--- src/rtl/mux_nto1_rr_reg.sv ---
// mux_nto1_rr_reg: N-channel registered mux with valid/ready handshakes, fixed-select or round-robin grant
module mux_nto1_rr_reg #(
  parameter int N = 4,
  parameter int W = 8,
  localparam int SW = (N > 2) ? $clog2(N) : 1
) (
  input  logic            CLK,
  input  logic            RST_N,
  input  logic [N*W-1:0]  IN_DATA,
  input  logic [N-1:0]    IN_VALID,
  output logic [N-1:0]    IN_READY,
  input  logic [SW-1:0]   SEL,
  input  logic            MODE,
  output logic [W-1:0]    OUT_DATA,
  output logic [SW-1:0]   OUT_CH,
  output logic            OUT_VALID,
  input  logic            OUT_READY
);
  logic [SW-1:0] r_ptr;
  logic [SW-1:0] w_g;
  logic          w_gv;
  logic          w_load;
  logic          w_xfer;
  assign w_load = !OUT_VALID || OUT_READY;
  assign w_xfer = RST_N && w_load && w_gv;
  // grant: fixed channel SEL, or first valid channel scanning upward from r_ptr with wrap
  always_comb begin
    w_gv = 1'b0;
    w_g  = '0;
    for (int k = N - 1; k >= 0; k--) begin
      if (MODE && IN_VALID[(int'(r_ptr) + k) % N]) begin
        w_gv = 1'b1;
        w_g  = SW'((int'(r_ptr) + k) % N);
      end
      if (!MODE && int'(SEL) == k && IN_VALID[k]) begin
        w_gv = 1'b1;
        w_g  = SW'(k);
      end
    end
  end
  // accept only on the granted channel, and only when the output register can take a word
  always_comb begin
    IN_READY = '0;
    for (int i = 0; i < N; i++)
      IN_READY[i] = w_xfer && (int'(w_g) == i);
  end
  // output register and round-robin pointer; pointer follows the last served channel in both modes
  always_ff @(posedge CLK or negedge RST_N) begin
    if (!RST_N) begin
      OUT_DATA  <= '0;
      OUT_CH    <= '0;
      OUT_VALID <= 1'b0;
      r_ptr     <= '0;
    end else if (w_xfer) begin
      OUT_DATA  <= IN_DATA[int'(w_g)*W +: W];
      OUT_CH    <= w_g;
      OUT_VALID <= 1'b1;
      r_ptr     <= (int'(w_g) == N - 1) ? '0 : w_g + 1'b1;
    end else if (OUT_READY) begin
      OUT_VALID <= 1'b0;
    end
  end
endmodule

--- config.mk ---
export PLATFORM = asap7
export DESIGN_NAME = mux_nto1_rr_reg
export DESIGN_NICKNAME = d
export VERILOG_FILES = /design/src/rtl/mux_nto1_rr_reg.sv
export SDC_FILE = /design/constraint.sdc
export NUM_CORES = 1
export LEC_CHECK = 0
export BUFFER_PORTS_ARGS = -buffer_cell BUFx2_ASAP7_75t_R
export CORE_UTILIZATION = 28
export CORNER = TC
export CTS_CLUSTER_DIAMETER = 25
export DETAILED_ROUTE_END_ITERATION = 6
export PLACE_DENSITY = 0.64
export SYNTH_ARGS = -nofsm -noshare
export SYNTH_HDL_FRONTEND = slang
export SYNTH_SLANG_ARGS = --single-unit
--- constraint.sdc ---
# times in ps, capacitances in fF
create_clock -name CLK -period 370 [get_ports CLK]
set_input_delay 37 -clock CLK [delete_from_list [all_inputs] [get_ports CLK]]
set_output_delay 37 -clock CLK [all_outputs]
set_load 10 [all_outputs]
==> flow_summary_export.csv, run 1 <==
group,metric,value,unit
floorplanning,std_cell_rows,29,
setup_path,path_class,"flop to output port",
global_routing,use_m4,1.592,%
routing,ant_nets,0,
setup_path,reg2reg_to,"OUT_DATA[2]$_DFFE_PN0P_",
setup_path,crit_chain,"AND2x2 > AO21x2 > AO221x1 > OR4x2 > AND2x4 > OA211x2 > BUFx6f",
final_layout,area_delta_synth_final,48.99,%
min_path,hold_class,"primary input to async pin",
floorplanning,io_pins,57,
setup_path,worstPathMaxFanout,6,
routing,via_per_inst,6.107,
sta,layout_min_cycle_time,404.8,ps
clock_tree,cts-buffers-inserted,3,
routing,wl,493,um
floorplanning,die_width,10.03,um
setup_path,timing.rr.start,"r_ptr[0]$_DFFE_PN0P_",
final_layout,n_antenna_cell,0,
floorplanning,core_region_area,62.58,um^2
logic_synthesis,syn_avg_cell_area,0.1196,um^2
sta,worst_slack,-34.75,ps
logic_synthesis,ys_seq_area_share,27.28,%
final_layout,final_common_cell,"BUFx2",
final_layout,final_cell_count_no_fill,300,
clock_tree,cts.sinks,13,
sta,finalSetupViolCount,4,
setup_path,regToRegSetupSlack,7,ps
routing,wl_per_cell,1.643,um
routing,m2_length,172,um
sta,hold_viol_final,0,
global_routing,globalRoutem3Util,11.88,%
clock_tree,path_clk_slew,27,ps
logic_synthesis,syn-cell-area,18.07,um^2
sta,tns,-108.1,ps
routing,first_pass_iters,2,
global_routing,grt_pass1_wl,763,um
power_and_ir_drop,power_density,18400,nW/um^2
routing,m4_length,46,um
routing,m3WireLength,237,um
setup_path,crit_required,333,ps
run,cap_viol_max_count,0,
global_routing,grt_pass1_vias,1758,
power_and_ir_drop,max-vdd-ir-drop,3.127,mV
sta,fin_skew,3.162,ps
logic_synthesis,synth_seq_cells,13,
global_routing,grt_start_max_net_pins,16,
clock_tree,cts_buffer_depth,2,
clock_tree,h-tree-depth,1,
floorplanning,start_util,28.87,%
logic_synthesis,netlist_instances,151,
logic_synthesis,yosysWarnings,1,
power_and_ir_drop,p_leak,21.06,nW
final_layout,final_nets,285,
clock_tree,cts_tree,"built",
routing,drt_iter0_markers,37,
global_routing,grt.m2_usage,12.47,%
sta,worstMarginPinSlew,64.87,ps
floorplanning,chipHeight,10.03,um
sta,rsz0062_at_grt,"yes",
setup_path,slowest_delay,82,ps
sta,max_freq,2471,MHz
final_layout,seqCellArea,4.928,um^2
setup_path,crit_path_top_delay_cell,"DFFASRHQNx1",
routing,via_count,1832,
floorplanning,dieArea,100.6,um^2
global_routing,overflow,0,
sta,fin_crit_sh,109.4,%
global_routing,top_usage_layer,"M2",
setup_path,r2r.worst_path.cells,11,
place,port_buffers,56,
sta,max-slew-margin-rel,79.73,%
setup_path,cp.arrival,368,ps
place,gp_congestion,0.5019,
final_layout,final_cell_mix,"BUFx2 (57), BUFx3 (23), AO21x1 (19)",
global_routing,grt_usage,5.885,%
setup_path,crit_path_end_kind,"output port",
logic_synthesis,synth_cell_types,30,
final_layout,fill_cells,363,
routing,drc,0,
clock_tree,cts_root_buffer,"BUFx2",
setup_path,cp-start-kind,"flop",
final_layout,drive_gt1_share,55.37,%
sta,slew_viol_final,0,
place,dp_hpwl,391.6,um
place,dp.cells,285,
final_layout,multi_input_area,11.94,um^2
power_and_ir_drop,power,0.4952,mW
run_status,status,"complete, but fails checks",
clock_tree,clock_latency,43,ps
logic_synthesis,ys_async_sr_fraction,100.0,%
run_status,violations,"negative setup slack",
logic_synthesis,yosys_most_used_dff,"DFFASRHQNx1",
==> area by class of cell <==
type,count,share of cell area (%)
Inverter,17,2.871
Sequential cell,13,18.31
Multi-Input combinational cell,113,44.37
Clock buffer,4,1.083
Tap cell,58,6.284
Tie cell,13,2.113
Timing Repair Buffer,82,24.97
==> Yosys cell counts, types with 5 or more instances <==
cell type    number  area (um^2)
AND2x2           19        1.662
AND3x1            9       0.7873
AND4x1            9       0.9185
AO21x1           19        1.662
AO21x2            5       0.5103
AO22x1           10        1.312
BUFx2             6       0.4374
DFFASRHQNx1      13        4.928
INVx1            16       0.6998
OA211x2           5       0.5832
OA21x2           10        1.021
OR3x1             6       0.5249
==> worst max-delay path by stage <==
stage	endpoint	start	cells after the start	slack, ps
6_report	IN_READY[0]	r_ptr[0]$_DFFE_PN0P_	7	-35
5_1_grt	IN_READY[0]	r_ptr[0]$_DFFE_PN0P_	7	-44
4_1_cts	IN_READY[0]	r_ptr[0]$_DFFE_PN0P_	7	-34
3_5_place_dp	IN_READY[0]	r_ptr[0]$_DFFE_PN0P_	7	-4
3_3_place_gp	IN_READY[0]	r_ptr[0]$_DFFE_PN0P_	7	2
2_1_floorplan	OUT_DATA[0]$_DFFE_PN0P_	r_ptr[0]$_DFFE_PN0P_	9	-0.1
==> per-stage QoR <==
stage               util [%]  hold WS (ps)  setup WS (ps)  instance area [um^2]
global placement       40.19         45.74          1.567                 25.15
floorplan                  -         15.84        -0.1395                 18.59
global route           43.01         10.75         -43.52                 26.91
finish                 43.01         9.689         -34.75                 26.91
CTS                    42.19         10.04         -33.92                 26.40
detailed placement     40.19         45.84         -3.830                 25.15
==> critical path: cells and delay by family (launching register included) <==
family,cells,cell delay [ps]
flops,1,82
buf+inv,1,27
simple gates,3,104
compound gates,3,108
==> logic make-up after synthesis <==
family          share of synthesized area, %
compound gates                         36.32
xor+xnor                              0.8878
buf+inv                                7.425
flops                                  27.28
other cells                           0.2421
simple gates                           27.85
==> sequential cells by signal, indices dropped and copies added, names as in the netlist <==
signal,count
OUT_VALID,1
OUT_CH,2
OUT_DATA,8
r_ptr,2
==> routing by layer <==
layer  vias up  part of all wire (%)
M7           -                     0
M6           0                     0
M5           0                   7.5
M4          41                   9.3
M3         109                    48
M2         964                    35
M1         718                     -
==> where the power goes <==
part	total [mW]	switching, mW	internal (mW)
Clock	0.0256	0.0146	0.0110
Combinational	0.391	0.209	0.182
Sequential	0.0785	0.00885	0.0696
==> timing repair <==
item                       in CTS  in global routing
resized for setup              14                  4
setup buffers                   6                  4
hold buffers                    1                  0
cloned                          0                  0
pin swaps                      10                  4
setup endpoints to repair       4                  6
hold endpoints to repair       13                  0
Note: power is estimated with default switching activity, not from simulation.
==> run 2, diff against run 1 <==
==> constraint.sdc (replaced) <==
# times in ps, capacitances in fF
create_clock -name CLK -period 370 [get_ports CLK]
set_input_delay 74 -clock CLK [delete_from_list [all_inputs] [get_ports CLK]]
set_output_delay 74 -clock CLK [all_outputs]
set_load 10 [all_outputs]
==> run 2 against run 1 <==
  * Worst setup slack worse by 32 ps
  * Via count is 0.16% higher
  * Wire length increased by 3.2%
  * Core utilization is 3.8 points higher
  * Critical endpoint unchanged
  * Sequential share of layout area decreased by 1.5 points
  * Largest cell class unchanged
  * The flow still finishes with violations (negative setup slack)
  * Fmax down 7.2%
  * Die area unchanged
  * Highest routed layer unchanged
  * Critical path type unchanged
  * Sequential cell count unchanged
  * Clock-buffer cell count stayed put
  * Sequential power shrank 0.5%
==> flow_summary_export.csv, run 2 (synthesis results as in run 1) <==
group,metric,value,unit
setup_path,worstPathMaxFanout,6,
place,dpl-instance-area,27.16,um^2
floorplanning,io_pins,57,
final_layout,final_cell_count_no_fill,315,
power_and_ir_drop,clockPowerShare,4.7,%
routing,first_pass_iters,3,
sta,fin_skew,2.404,ps
setup_path,crit_path_end_kind,"output port",
floorplanning,dieArea,100.6,um^2
clock_tree,hold_buffers,0,
sta,worst_slack,-66.37,ps
sta,finalSetupViolCount,12,
setup_path,path_class,"flop to output port",
routing,ant_nets,0,
sta,layout_min_cycle_time,436.4,ps
setup_path,cp.arrival,362,ps
routing,drc,0,
clock_tree,h-tree-depth,1,
clock_tree,cts-buffers-inserted,3,
min_path,hold_class,"primary input to async pin",
final_layout,largest_register,"OUT_DATA",
clock_tree,cts_buffer_depth,2,
power_and_ir_drop,swShare,44.88,%
sta,hold_viol_final,0,
run_status,violations,"negative setup slack",
global_routing,grt_start_max_net_pins,15,
global_routing,grt_usage,6.272,%
clock_tree,path_clk_slew,26,ps
sta,max_freq,2292,MHz
setup_path,timing.rr.start,"r_ptr[0]$_DFFE_PN0P_",
routing,wl,509,um
final_layout,fill_cells,338,
sta,worstMarginPinSlew,55.56,ps
floorplanning,start_util,28.87,%
clock_tree,cts_tree,"built",
final_layout,largest_reg_flops,8,
routing,via_count,1835,
global_routing,grt_pass1_wl,803,um
routing,via_per_inst,5.825,
place,dp_slack,-47.03,ps
power_and_ir_drop,max-vdd-ir-drop,3.249,mV
run,cap_viol_max_count,0,
power_and_ir_drop,p_comb_share,80.9,%
clock_tree,cts.sinks,13,
final_layout,reg.largest.list,"OUT_DATA: 8 flops, OUT_CH: 2 flops, r_ptr: 2 flops",
floorplanning,die_width,10.03,um
routing,drt_iter0_markers,35,
power_and_ir_drop,power_switching,0.2426,mW
routing,wl_per_cell,1.616,um
place,dp_hpwl,422.9,um
power_and_ir_drop,p_leak,24.91,nW
setup_path,reg2reg_to,"OUT_DATA[1]$_DFFE_PN0P_",
final_layout,final_common_cell,"BUFx2",
power_and_ir_drop,power_density,18440,nW/um^2
setup_path,cp-start-kind,"flop",
sta,rsz0062_at_grt,"yes",
setup_path,crit_required,296,ps
final_layout,n_antenna_cell,0,
sta,max-slew-margin-rel,82.64,%
place,gp_congestion,0.5284,
clock_tree,clock_latency,42,ps
place,port_buffers,56,
sta,slew_viol_final,0,
final_layout,design_area,29.31,um^2
floorplanning,chipHeight,10.03,um
final_layout,drive_gt1_share,60.31,%
floorplanning,core_region_area,62.58,um^2
sta,hold_slack,42.12,ps
power_and_ir_drop,power.internal,0.2979,mW
final_layout,final_nets,300,
run_status,status,"complete, but fails checks",
global_routing,overflow,0,
place,dp.cells,302,
setup_path,regToRegSetupSlack,-13,ps
final_layout,area_delta_synth_final,62.22,%
final_layout,final_cell_mix,"BUFx2 (56), BUFx3 (35), AO21x1 (18)",
clock_tree,cts_root_buffer,"BUFx2",
setup_path,r2r.worst_path.cells,11,
floorplanning,std_cell_rows,29,
global_routing,grt_pass1_vias,1826,
sta,fin_crit_sh,117.9,%
power_and_ir_drop,pwr-share-seq,14.4,%
## run 2: what timing repair did
action | 4_1_cts | 5_1_grt
setup buffers | 9 | 1
setup endpoints to repair | 8 | 13
cloned | 0 | 0
endpoints found under the hold margin | 0 | 0
resized for setup | 20 | 8
pin swaps | 24 | 14
## run 2: how the worst max path moves through the flow
| stage | startpoint | endpoint |
|---|---|---|
| 2_1_floorplan | r_ptr[0]$_DFFE_PN0P_ | IN_READY[0] |
| 3_3_place_gp | MODE | IN_READY[0] |
| 3_5_place_dp | MODE | IN_READY[0] |
| 4_1_cts | r_ptr[0]$_DFFE_PN0P_ | IN_READY[0] |
| 5_1_grt | r_ptr[0]$_DFFE_PN0P_ | IN_READY[0] |
| 6_report | r_ptr[0]$_DFFE_PN0P_ | IN_READY[0] |
## run 2: worst max-delay path, stage by stage (launching register included)
cell and delay [ps]:
DFFASRHQNx1 80, AND2x2 33, AO21x2 29, AO221x1 33
OR4x2 51, AND2x4 28, OA211x2 39, BUFx6f 25
## run 2: cell type report
type	instances	area, um^2	share of cell area, %
Sequential cell	13	4.928	16.82
Tie cell	13	0.5686	1.940
Multi-Input combinational cell	113	12.52	42.74
Clock buffer	4	0.2916	0.9950
Timing Repair Buffer	97	8.544	29.15
Inverter	17	0.7582	2.587
Tap cell	58	1.691	5.771
## run 2: stage by stage
stage	util, %	power [mW]	setup TNS (ps)
floorplan	-	0.3622	-86.49
global placement	43.41	0.4648	-178.3
detailed placement	43.41	0.4659	-215.1
CTS	46.11	0.5233	-239.1
global route	46.83	0.5592	-449.6
finish	46.83	0.5405	-306.8
## run 2: power by group through the flow
stage | Clock (mW) | Sequential, mW | Combinational [mW]
finish | 0.0254 | 0.0781 | 0.437
global route | 0.0271 | 0.0790 | 0.453
CTS | 0.0253 | 0.0783 | 0.420
detailed placement | 0 | 0.0795 | 0.386
global placement | 0 | 0.0795 | 0.385
floorplan | 0 | 0.0808 | 0.281
## run 2: per-layer routing
metal | up-vias | wire [um] | track usage [%] | part of all wire (%)
M6 | 0 | 0 | 0 | 0
M1 | 748 | - | - | -
M5 | 0 | 43 | 3.021 | 8.4
M4 | 40 | 55 | 1.959 | 11
M3 | 111 | 239 | 12.95 | 47
M7 | - | 0 | 0 | 0
M2 | 936 | 171 | 12.56 | 34
